$ cat config.mk
export PLATFORM = asap7
export DESIGN_NAME = rr_arb_lock
export DESIGN_NICKNAME = d
export VERILOG_FILES = /design/src/rtl/rr_arb_lock.sv
export SDC_FILE = /design/constraint.sdc
export NUM_CORES = 1
export LEC_CHECK = 0
export BUFFER_PORTS_ARGS = -buffer_cell BUFx4_ASAP7_75t_R
export CORE_ASPECT_RATIO = 1.5
export CORE_MARGIN = 2
export CORE_UTILIZATION = 40
export CORNER = TC
export DETAILED_ROUTE_END_ITERATION = 12
export GPL_ROUTABILITY_DRIVEN = 0
export HOLD_SLACK_MARGIN = 8.0
export PLACE_DENSITY = 0.65
export SETUP_SLACK_MARGIN = 40.0
export SYNTH_ARGS = -nofsm -noshare
export SYNTH_HDL_FRONTEND = slang
export SYNTH_SLANG_ARGS = --single-unit
$ cat constraint.sdc
# times in ps, capacitances in fF
create_clock -name clk -period 520 [get_ports clk]
set_input_delay 104 -clock clk [delete_from_list [all_inputs] [get_ports clk]]
set_output_delay 104 -clock clk [all_outputs]
set_load 2 [all_outputs]
$ cat src/rtl/rr_arb_lock.sv
// N-way round-robin arbiter that holds its grant across a packet until the owner's tail beat.
// Zero-latency grant gated by en; define RR_ARB_LOCK_TIMEOUT_EN to add the lock watchdog and timeout_pulse.
module rr_arb_lock #(
  parameter int N       = 8,
  parameter int IW      = $clog2(N),
  parameter int TIMEOUT = 16
) (
  input  logic          clk,
  input  logic          reset,
  input  logic [N-1:0]  req,
  input  logic [N-1:0]  tail,
  input  logic          en,
  output logic [N-1:0]  gnt,
  output logic [IW-1:0] gnt_idx,
  output logic          locked,
  output logic [IW-1:0] owner
`ifdef RR_ARB_LOCK_TIMEOUT_EN
  ,
  output logic          timeout_pulse
`endif
);

  typedef enum logic {S_IDLE = 1'b0, S_LOCK = 1'b1} state_t;

  state_t        r_state, w_state_nxt;
  logic [IW-1:0] r_ptr, w_ptr_nxt;
  logic [IW-1:0] r_own, w_own_nxt;
  logic [IW-1:0] w_win, w_idx, w_sel;
  logic          w_win_vld, w_beat;
  int            w_scan;

  // Wrap explicitly so non-power-of-2 N never lets ptr/own reach N.
  function automatic logic [IW-1:0] f_inc(input logic [IW-1:0] x);
    return (x == IW'(N - 1)) ? '0 : x + IW'(1);
  endfunction

  // Scan in reverse rotation order so the last hit is the first requester at/after ptr.
  always_comb begin
    w_win     = '0;
    w_win_vld = 1'b0;
    w_scan    = 0;
    w_idx     = '0;
    for (int k = N - 1; k >= 0; k--) begin
      w_scan = int'(r_ptr) + k;
      if (w_scan >= N) w_scan = w_scan - N;
      w_idx = IW'(w_scan);
      if (req[w_idx]) begin
        w_win     = w_idx;
        w_win_vld = 1'b1;
      end
    end
  end

  assign w_sel   = (r_state == S_LOCK) ? r_own : w_win;
  assign w_beat  = reset & en & ((r_state == S_LOCK) ? req[r_own] : w_win_vld);
  assign gnt     = w_beat ? (N'(1) << w_sel) : '0;
  assign gnt_idx = w_beat ? w_sel : '0;
  assign locked  = (r_state == S_LOCK);
  assign owner   = locked ? r_own : '0;

`ifdef RR_ARB_LOCK_TIMEOUT_EN
  logic [7:0] r_wdog, w_wdog_nxt;
  logic       w_tmo;
  assign timeout_pulse = w_tmo;
`else
  logic w_unused_timeout;
  assign w_unused_timeout = (TIMEOUT == 0);
`endif

  always_comb begin
    w_state_nxt = r_state;
    w_ptr_nxt   = r_ptr;
    w_own_nxt   = r_own;
`ifdef RR_ARB_LOCK_TIMEOUT_EN
    w_wdog_nxt  = r_wdog;
    w_tmo       = 1'b0;
`endif
    case (r_state)
      S_IDLE: begin
        if (w_beat) begin
          if (tail[w_sel]) begin
            w_ptr_nxt = f_inc(w_sel);
          end else begin
            w_state_nxt = S_LOCK;
            w_own_nxt   = w_sel;
`ifdef RR_ARB_LOCK_TIMEOUT_EN
            w_wdog_nxt  = '0;
`endif
          end
        end
      end
      S_LOCK: begin
        if (w_beat) begin
`ifdef RR_ARB_LOCK_TIMEOUT_EN
          w_wdog_nxt = '0;
`endif
          if (tail[w_sel]) begin
            w_state_nxt = S_IDLE;
            w_ptr_nxt   = f_inc(r_own);
          end
        end
`ifdef RR_ARB_LOCK_TIMEOUT_EN
        // This stalled cycle is the TIMEOUT-th in a row: release at this edge.
        else if (r_wdog == 8'(TIMEOUT - 1)) begin
          w_tmo       = 1'b1;
          w_state_nxt = S_IDLE;
          w_ptr_nxt   = f_inc(r_own);
          w_wdog_nxt  = '0;
        end else begin
          w_wdog_nxt = r_wdog + 8'd1;
        end
`endif
      end
      default: w_state_nxt = S_IDLE;
    endcase
  end

  always_ff @(posedge clk or negedge reset) begin
    if (!reset) begin
      r_state <= S_IDLE;
      r_ptr   <= '0;
      r_own   <= '0;
    end else begin
      r_state <= w_state_nxt;
      r_ptr   <= w_ptr_nxt;
      r_own   <= w_own_nxt;
    end
  end

`ifdef RR_ARB_LOCK_TIMEOUT_EN
  always_ff @(posedge clk or negedge reset) begin
    if (!reset) r_wdog <= '0;
    else        r_wdog <= w_wdog_nxt;
  end
`endif

endmodule

---- Word-level counts from Yosys, hierarchy flattened ----
Cells that the tools add are included.
operators by class
  add/subtract/negate cells ............... 17
  $lt $le $gt $ge ......................... 18
  equality and inequality tests ........... 6
  shift-type cells ........................ 1
  mux-type cells .......................... 60
  bitwise logic cells ..................... 4
  reduce and logical (&&, ||, !) cells .... 2
operators by type and width
  operator                                                           number
  2-to-1 mux 3 bit                                                   25
  less-than comparator 3 x 4 -> 1 bit, second input constant         10
  binary-select mux 1 bit (select 3 bit)                             10
  greater-or-equal comparator 4 bit, second input constant           7
  subtractor 3 x 1 -> 3 bit, second input constant                   8
  2-to-1 mux 1 bit                                                   22
  adder 3 x 3 -> 4 bit, second input constant                        4
  adder 3 x 2 -> 4 bit, second input constant                        2
  2-to-1 mux 8 bit                                                   1
  << shifter 1 x 3 -> 8 bit, first input constant                    1
  adder 3 x 1 -> 3 bit, second input constant                        2
  == test 3 bit, second input constant                               2
  case mux 3 bit (2 select lines)                                    1
  adder 3 x 1 -> 4 bit, second input constant                        1
  greater-or-equal comparator 3 x 4 -> 1 bit, second input constant  1
  inequality test 2 x 1 -> 1 bit, second input constant              2
  inequality test 2 bit, second input constant                       2
  AND reduction 4 bit                                                1
  AND reduction 3 bit                                                1
  AND 1 bit                                                          2
  inverter 1 bit                                                     2
  case mux 1 bit (2 select lines)                                    1
storage, ports and cells
  bits in registers ....................... 7
  input port bits ......................... 19
  output and inout port bits .............. 15
  word-level logic and storage cells ...... 111

---- Longest topological paths before layout ----
Gate-level depths: netlist of run 1.
  depth in word-level cells ............... 19
  mapped depth ............................ 14
  gate-level depth less buffers ........... 11

---- Least setup slack after synthesis of run 1 ----
No wires, ideal clock.
  path kind ............................... register to output
  from .................................... reg r_ptr[0]
  to ...................................... out gnt[2]
  arrival ................................. 386.1 ps
  data required time ...................... 416.0 ps
  slack ................................... 29.9 ps
  cell stages (with the launch flop) ...... 12
  buffers on the path ..................... 2
  path through ............................ DFFASRHQNx1 > INVx1 > BUFx3 > OA211x2 > OR3x1 > NAND2x1 > AOI211x1 > OAI21x1 > AND3x1 > BUFx2 > AND2x2 > AND3x1
between the ends
  longest elaborated chain between the ends .. 16
  elaborated cells on any way between the ends .. 68
  those cells by class .................... add/sub (15); order compare (8); shift (1); mux (43); bitwise (1)
RTL lines
  item                                                                                   RTL line  source
  start: declaration                                                                     26        logic [IW-1:0] r_ptr, w_ptr_nxt;
  start signal: assignment                                                               125       r_ptr <= w_ptr_nxt;
  adder 3 x 3 -> 4 bit                                                                   44        w_scan = int'(r_ptr) + k;
  greater-or-equal comparator 4 bit / subtractor 3 x 1 -> 3 bit (equally long branches)  45        if (w_scan >= N) w_scan = w_scan - N;
  2-to-1 mux 3 bit                                                                       45
  binary-select mux 1 bit (select 3 bit)                                                 47        if (req[w_idx]) begin
  2-to-1 mux 1 bit (implied by the code)                                                 47
  2-to-1 mux 3 bit / 2-to-1 mux 1 bit (equally long branches) (8 in a row)               47
  2-to-1 mux 3 bit / 2-to-1 mux 1 bit (equally long branches)                            54, 55
  << shifter 1 x 3 -> 8 bit / AND 1 bit (equally long branches)                          56, 55
  2-to-1 mux 8 bit (*)                                                                   56        assign gnt = w_beat ? (N'(1) << w_sel) : '0;
  end: declaration                                                                       13        output logic [N-1:0] gnt,
Every way passes the cells marked *; elsewhere a longest branch is shown, timed or not. The select of a mux whose other input is x is not followed.

---- Worst setup path in the final report of run 1 ----
  from .................................... reg r_ptr[1]
  to ...................................... out gnt[2]
The elaborated chain is that of the path after synthesis.

==> results of run 1 <==
-- final timing paths --
path                       startpoint  endpoint  slack [ps]  depth (start not counted)
max                          r_ptr[1]    gnt[2]         -24                         12
min                             reset    locked          62                          1
max reg2reg                  r_ptr[1]  r_own[0]          11                         16
min reg2reg                  r_own[1]  r_own[1]          79                          2
max in group asynchronous       reset  r_ptr[0]         441                          1
min in group clk             r_own[1]  r_own[1]          79                          2
-- stage by stage --
| stage | hold slack [ps] | worst slack, ps | area (um^2) |
|---|---|---|---|
| after floorplan | 74.4 | 39.1 | 26.9 |
| after CTS | 62.8 | -29.2 | 36.3 |
| after global routing | 61.8 | -36.2 | 37.4 |
| final | 62.1 | -24.2 | 37.4 |
| after global placement | 78.2 | -10.5 | 34.4 |
| after detailed placement | 79.6 | -12.6 | 34.4 |
-- cells by family (layout without fill, tap and decap cells) --
| logic type | Yosys count | after routing |
|---|---|---|
| AND/OR/NAND/NOR | 118 | 118 |
| AO/OA/AOI/OAI | 68 | 68 |
| buffers and inverters | 40 | 117 |
| XOR/XNOR | 8 | 8 |
| flip-flops | 7 | 7 |
| other | 1 | 7 |
-- cells in the final DEF (no fill, tap or decap), types with 8 or more instances in the layout --
cell type and count:
OA211x2 22, OR4x1 8, AND3x1 10, BUFx6f 9, OAI21x1 10, INVx1 20
NAND2x1 17, OR3x1 22, BUFx3 50, BUFx4 23, AND2x2 22
-- registers in the layout, summed over array words and instances (netlist names) --
signal  count
locked      1
r_own       3
r_ptr       3
-- area by class of cell --
type | count | area, um^2 | area share, %
Clock buffer | 4 | 0.292 | 0.780
Inverter | 25 | 1.21 | 3.24
Multi-Input combinational cell | 194 | 22.1 | 59.1
Sequential cell | 7 | 2.65 | 7.10
Tap cell | 72 | 2.10 | 5.61
Tie cell | 7 | 0.306 | 0.819
Timing Repair Buffer | 88 | 8.73 | 23.4
-- worst max-delay path: stages (launching register included) --
cell and delay (ps):
DFFASRHQNx1 77, BUFx6f 35, INVx5 16, AO211x2 35, AND3x1 31, AO21x1 24
AOI211x1 23, BUFx3 28, OR3x1 33, AND3x4 31, AND2x4 20, AND3x1 16
BUFx4 27
-- repair_timing --
action                                 CTS  global route
gates cloned                             2             0
setup endpoints to repair               18            18
endpoints found under the hold margin    0             0
pin swaps                                6            22
resized for setup                       19            20
setup buffers                            9             4
-- per-layer routing --
metal | global-route usage [%] | routed length (um)
M2 | 10.4 | 234
M3 | 15.1 | 441
M4 | 1.37 | 45
M5 | 1.80 | 29
M6 | 0 | 0
M7 | 0 | 0
==> results.sh, run 1 <==
export IMPL_outcome="complete, but fails checks"
export IMPL_violations="setup timing"
export IMPL_synth_top_cells_by_count="AND2x2, INVx1, OR3x1"
export IMPL_final_hold_violation_count=0
export IMPL_syn2layout_area_growth_pct=41.5
export IMPL_vias=2597
export IMPL_synth_compound_gate_area_share_pct=34.0
export IMPL_wl_um=750
export IMPL_cts_buffer_depth=2
export IMPL_fillers=380
export IMPL_grt_pass1_vias=2458
export IMPL_cts_root_buffer="BUFx2"
export IMPL_drv_slew=0
export IMPL_grt_pass1_wl_um=1180
export IMPL_setup_viol=11
export IMPL_antenna_left=0
export IMPL_final_nets=345
export IMPL_dp_cells=378
export IMPL_synth_largest_area_cell="DFFASRHQNx1"
export IMPL_required_ps=416
export IMPL_cts_hold_buf=0
export IMPL_ys_ff_latch=7
export IMPL_fin_crit_ps=544
export IMPL_initial_core_util_pct=41.6
export IMPL_drc=0
export IMPL_synth_fa_ha_area_share_pct=0
export IMPL_viasPerCell=6.54
export IMPL_clk_latency_ps=39
export IMPL_synth_xor_area_share_pct=4.85
export IMPL_yosysMostFrequentCell="AND2x2"
export IMPL_critPathKind="flip-flop to output port"
export IMPL_netlist_top_cells_area="DFFASRHQNx1, OA211x2, AND2x2"
export IMPL_netlist_area_leader_share_pct=10.0
export IMPL_synth_area_um2=26.4
export IMPL_synthCells=242
export IMPL_end_kind="output port"
export IMPL_wl_per_cell_um=1.89
export IMPL_max_freq_ghz=1.84
export IMPL_slew_headroom_pct=60.7
export IMPL_grt_util_all_layers_pct=6.04
export IMPL_dr_pass1_iters=3
export IMPL_ctsHtreeMaxLevel=1
export IMPL_setup_slack_ps=-24.2
export IMPL_overflow=0
export IMPL_clkTransAtPathRegs_ps=17
export IMPL_synthFlopType="DFFASRHQNx1"
export IMPL_synth_cell_type_count=37
export IMPL_grt_start_max_net_pins=17
export IMPL_yosysWarningCount=1
export IMPL_crit_arrival_ps=440
export IMPL_clock_sinks=7
export IMPL_skew_ps=3.12
export IMPL_ios=34
export IMPL_cts_buffers=3
export IMPL_rsz0062_at_grt="yes"
export IMPL_rows=36
export IMPL_core_um2=63.5
export IMPL_fp_dieH_um=14.0
export IMPL_synthSimpleGateAreaFrac_pct=41.1
export IMPL_synth_seq_area_share_pct=10.0
export IMPL_dieArea_um2=148
export IMPL_tritoncts="built"
export IMPL_final_period_utilization_pct=105
export IMPL_die_width_um=10.6
export IMPL_synth_area_per_cell_um2=0.109
export IMPL_startpoint_type="flip-flop"
export IMPL_cp_max_fo=8
export IMPL_async_reset_ff_share_pct=100
export IMPL_n_antenna_cell=0
export IMPL_worst_slew_pin_slew_ps=126
export IMPL_io_buffers=33
export IMPL_final_cell_count_no_fill=397
export IMPL_drive_above_1_share_pct=57.5
export IMPL_drt_iter0_drc=42
export IMPL_post_route_util_pct=58.9
export IMPL_hpwl_um=620
export IMPL_tns_ps=-212
export IMPL_hold_class="input port to asynchronous set/reset pin"
export IMPL_max_cap_violations=0
export IMPL_synth_comb_area_leader="simple AND/OR/NAND/NOR gates"
Power of run 1 is left out: the tool's default activity adds up to more than one toggle a clock period on the data nets, which glitch-free logic cannot reach.
==> run 2: changes to the inputs <==
==> constraint.sdc (replaced) <==
# times in ps, capacitances in fF
create_clock -name clk -period 520 [get_ports clk]
set_input_delay 52 -clock clk [delete_from_list [all_inputs] [get_ports clk]]
set_output_delay 52 -clock clk [all_outputs]
set_load 2 [all_outputs]
==> run 2 against run 1 <==
  * The run now ends clean
  * Maximum frequency is 10% higher
  * Critical path depth increased by 2
  * Worst setup slack improved by 51 ps
  * Design area down 2.0%
  * Worst hold slack lost 49 ps
  * Clock skew down 1.2 ps
  * Critical endpoint is now r_own[0]
==> results.sh, run 2 (same netlist as run 1, synthesis figures left out) <==
export IMPL_io_buffers=33
export IMPL_antenna_left=0
export IMPL_die_width_um=10.6
export IMPL_drc=0
export IMPL_final_common_cell="BUFx3"
export IMPL_gr_usage_m4_pct=1.23
export IMPL_hold_class="input port to asynchronous set/reset pin"
export IMPL_skew_ps=1.88
export IMPL_rsz0062_at_grt="yes"
export IMPL_grt_util_all_layers_pct=5.76
export IMPL_clock_sinks=7
export IMPL_final_hold_violation_count=0
export IMPL_hpwl_um=575
export IMPL_outcome="completed"
export IMPL_tritoncts="built"
export IMPL_syn2layout_area_growth_pct=38.7
export IMPL_cts_buffer_depth=2
export IMPL_grtUsagem2_pct=9.97
export IMPL_cts_hold_buf=0
export IMPL_fillers=355
export IMPL_vias=2663
export IMPL_cts_root_buffer="BUFx2"
export IMPL_fp_dieH_um=14.0
export IMPL_dieArea_um2=148
export IMPL_initial_core_util_pct=41.6
export IMPL_critPathKind="flip-flop to flip-flop"
export IMPL_clkTransAtPathRegs_ps=14
export IMPL_drive_above_1_share_pct=54.8
export IMPL_grt_start_max_net_pins=19
export IMPL_cp_max_fo=6
export IMPL_grt_pass1_vias=2334
export IMPL_n_antenna_cell=0
export IMPL_viasPerCell=6.97
export IMPL_tns_ps=0
export IMPL_busiest_layer="M3"
export IMPL_end_kind="flip-flop"
export IMPL_grt_pass1_wl_um=1130
export IMPL_cts_buffers=3
export IMPL_m3_usage_pct=14.8
export IMPL_core_um2=63.5
export IMPL_overflow=0
export IMPL_ios=34
export IMPL_ctsHtreeMaxLevel=1
export IMPL_wl_per_cell_um=1.96
export IMPL_setup_viol=0
export IMPL_wl_um=747
export IMPL_startpoint_type="flip-flop"
export IMPL_drv_slew=0
export IMPL_fin_crit_ps=493
export IMPL_drt_iter0_drc=58
export IMPL_dr_pass1_iters=4
export IMPL_reg2reg_slack_ps=27
export IMPL_final_nets=330
export IMPL_max_freq_ghz=2.03
export IMPL_layout_common_cells="BUFx3, BUFx4, OR3x1"
export IMPL_crit_arrival_ps=512
export IMPL_slew_headroom_pct=59.9
export IMPL_required_ps=539
export IMPL_final_period_utilization_pct=94.7
export IMPL_max_cap_violations=0
export IMPL_rows=36
export IMPL_clk_latency_ps=37
export IMPL_worst_slew_pin_slew_ps=128
run 2: cell count changes in the layout (fill, tap and decap cells not counted), sizes merged:
cell / previous run / this run
BUF: 92 / 76
OR3: 24 / 25
run 2: area by class of cell:
class | count | area (um^2) | area share, %
Multi-Input combinational cell | 195 | 22.2 | 60.7
Timing Repair Buffer | 72 | 7.90 | 21.6
Sequential cell | 7 | 2.65 | 7.24
Tap cell | 72 | 2.10 | 5.73
Inverter | 25 | 1.17 | 3.18
Tie cell | 7 | 0.306 | 0.835
Clock buffer | 4 | 0.292 | 0.796
run 2: per-layer routing:
layer  wire, um  up-vias
M7            0        -
M6            0        0
M5           29        0
M4           61       39
M3          446      194
M2          209     1419
M1            -     1011
run 2: worst paths after layout:
path | start | cells after the start | to
max | r_ptr[1] | 14 | r_own[0]
min | reset | 1 | locked
max reg2reg | r_ptr[1] | 14 | r_own[0]
min reg2reg | r_own[1] | 2 | r_own[1]
max in group asynchronous | reset | 1 | r_own[1]
min in group clk | r_own[1] | 2 | r_own[1]
run 2: timing repair:
action,in CTS,in global routing
endpoints found under the setup margin,17,17
gates resized for setup,34,13
setup buffers,23,7
pin swaps,35,29
gates cloned,5,0
run 2: through the flow:
| step | cell area (um^2) | hold WS, ps | std cells | utilization, % | setup WS (ps) |
|---|---|---|---|---|---|
| floorplan | 26.7 | 30.8 | 248 | - | 40.0 |
| global placement | 31.2 | 54.2 | 343 | 49.1 | 18.5 |
| detailed placement | 31.2 | 54.1 | 343 | 49.1 | 13.5 |
| CTS | 35.4 | 12.7 | 375 | 55.8 | 28.8 |
| global route | 36.7 | 12.1 | 382 | 57.7 | 15.7 |
| finish | 36.7 | 12.9 | 382 | 57.7 | 27.3 |
run 2: worst max-delay path, stage by stage (launching register included):
cell,delay [ps]
DFFASRHQNx1,61
BUFx6f,27
BUFx12f,21
XOR2x2,43
AND3x1,32
AO21x1,24
AOI211x1,38
BUFx3,32
OAI21x1,16
AND3x4,35
BUFx3,21
OA21x2,21
AND5x1,52
OR3x1,24
OA21x2,22
Power of run 2 is left out for the same reason.
==> run 3: changes to the inputs <==
CTS_BUF_LIST = BUFx8_ASAP7_75t_R BUFx16f_ASAP7_75t_R   (was default)
==> run 3 against run 2 <==
  * Critical endpoint is now locked
  * Worst setup slack got worse by 1.6 ps
  * Non-clock buffer count rose by 2
  * Worst hold slack got worse by 3.0 ps
==> results.sh, run 3 (same netlist as run 1, synthesis figures left out) <==
export IMPL_clkTransAtPathRegs_ps=10
export IMPL_drv_slew=0
export IMPL_viasPerCell=6.88
export IMPL_slowest_stage="DFFASRHQNx1"
export IMPL_clock_sinks=7
export IMPL_cts_root_buffer="BUFx8"
export IMPL_ios=34
export IMPL_drt_iter0_drc=55
export IMPL_grt_pass1_wl_um=1150
export IMPL_final_period_utilization_pct=95.1
export IMPL_required_ps=541
export IMPL_rows=36
export IMPL_wl_um=746
export IMPL_outcome="completed"
export IMPL_layout_common_cells="BUFx3, BUFx4, OR3x1"
export IMPL_crit_path_cell_trace="BUFx6f > BUFx4f > OA211x2 > OR3x1 > AO21x1 > AND5x1 > AO221x2 > OR2x6 > BUFx3 > AO31x2 > OR4x1 > OA211x2 > AOI21x1"
export IMPL_end_kind="flip-flop"
export IMPL_syn2layout_area_growth_pct=39.3
export IMPL_crit_path_max_incr_delay_ps=59
export IMPL_initial_core_util_pct=41.6
export IMPL_seq_area_um2=2.65
export IMPL_cp_max_fo=18
export IMPL_antenna_left=0
export IMPL_final_nets=332
export IMPL_cts_buffers=3
export IMPL_overflow=0
export IMPL_max_cap_violations=0
export IMPL_clk_latency_ps=41
export IMPL_cts_buffer_depth=2
export IMPL_fp_dieH_um=14.0
export IMPL_multiInputGateArea_um2=22.3
export IMPL_dr_pass1_iters=3
export IMPL_dieArea_um2=148
export IMPL_skew_ps=0.829
export IMPL_hpwl_um=575
export IMPL_cpMostUsedCell="OA211x2"
export IMPL_grt_start_max_net_pins=19
export IMPL_grt_util_all_layers_pct=5.86
export IMPL_final_cell_count_no_fill=384
export IMPL_core_um2=63.5
export IMPL_final_hold_violation_count=0
export IMPL_dp_cells=343
export IMPL_ctsHtreeMaxLevel=1
export IMPL_final_common_cell="BUFx3"
export IMPL_setup_viol=0
export IMPL_tns_ps=0
export IMPL_hold_class="input port to asynchronous set/reset pin"
export IMPL_critPathKind="flip-flop to flip-flop"
export IMPL_wl_per_cell_um=1.94
export IMPL_vias=2640
export IMPL_io_buffers=33
export IMPL_die_width_um=10.6
export IMPL_startpoint_type="flip-flop"
export IMPL_max_freq_ghz=2.02
export IMPL_fillers=350
export IMPL_slew_headroom_pct=60.3
export IMPL_fin_crit_ps=494
export IMPL_n_antenna_cell=0
export IMPL_crit_arrival_ps=515
export IMPL_grt_pass1_vias=2359
export IMPL_tritoncts="built"
export IMPL_worst_slew_pin_slew_ps=127
export IMPL_rsz0062_at_grt="yes"
export IMPL_drive_above_1_share_pct=54.5
export IMPL_drc=0
## run 3: changes by cell type in the layout (fill, tap and decap cells not counted), sizes merged
cell / delta
INV: +1
BUF: +1
## run 3: layer usage
metal | wire [um] | GRT usage, % | part of all wire (%) | vias to the layer above
M4 | 58 | 1.29 | 7.8 | 31
M1 | - | - | - | 1015
M3 | 445 | 14.9 | 60 | 181
M2 | 211 | 10.0 | 28 | 1413
M5 | 30 | 1.53 | 4.0 | 0
M7 | 0 | 0 | 0 | -
M6 | 0 | 0 | 0 | 0
## run 3: final timing paths
kind | cells after the start | slack [ps] | endpoint | from
min | 1 | 10 | locked | reset
min in group clk | 2 | 79 | r_own[1] | r_own[1]
max reg2reg | 13 | 26 | locked | r_ptr[1]
max in group asynchronous | 1 | 497 | r_ptr[2] | reset
min reg2reg | 2 | 79 | r_own[1] | r_own[1]
max | 13 | 26 | locked | r_ptr[1]
## run 3: area by class of cell
class                      instances  share of cell area (%)
multi-input combinational        195                    60.6
timing repair buffer              74                    21.0
sequential                         7                    7.21
tap                               72                    5.70
inverter                          25                    3.17
clock inverter                     1                   0.119
clock buffer                       3                    1.43
tie                                7                   0.832
## run 3: worst max-delay path: cells and delay by family (launching register included)
kind / cells / cell delay, ps
AOI/OAI and AO/OA: 6 / 190
buffers and inverters: 3 / 76
DFF: 1 / 59
and+or+nand+nor: 4 / 142
## run 3: timing repair
item                                    CTS  global route
setup buffers                            27             5
pin swaps                                20            23
cloned                                    5             0
hold buffers                              0             0
endpoints found under the setup margin   17            17
gates resized for setup                  30            11
## run 3: per-stage QoR
step | utilization, % | setup slack [ps] | cell area (um^2) | hold slack [ps]
after floorplan | - | 40.0 | 26.7 | 30.8
after global placement | 49.1 | 18.5 | 31.2 | 54.2
after detailed placement | 49.1 | 13.5 | 31.2 | 54.1
after CTS | 56.3 | 26.8 | 35.7 | 10.1
after global routing | 58.0 | 16.4 | 36.8 | 10.2
final | 58.0 | 25.7 | 36.8 | 9.95
Power of run 3 is left out for the same reason.
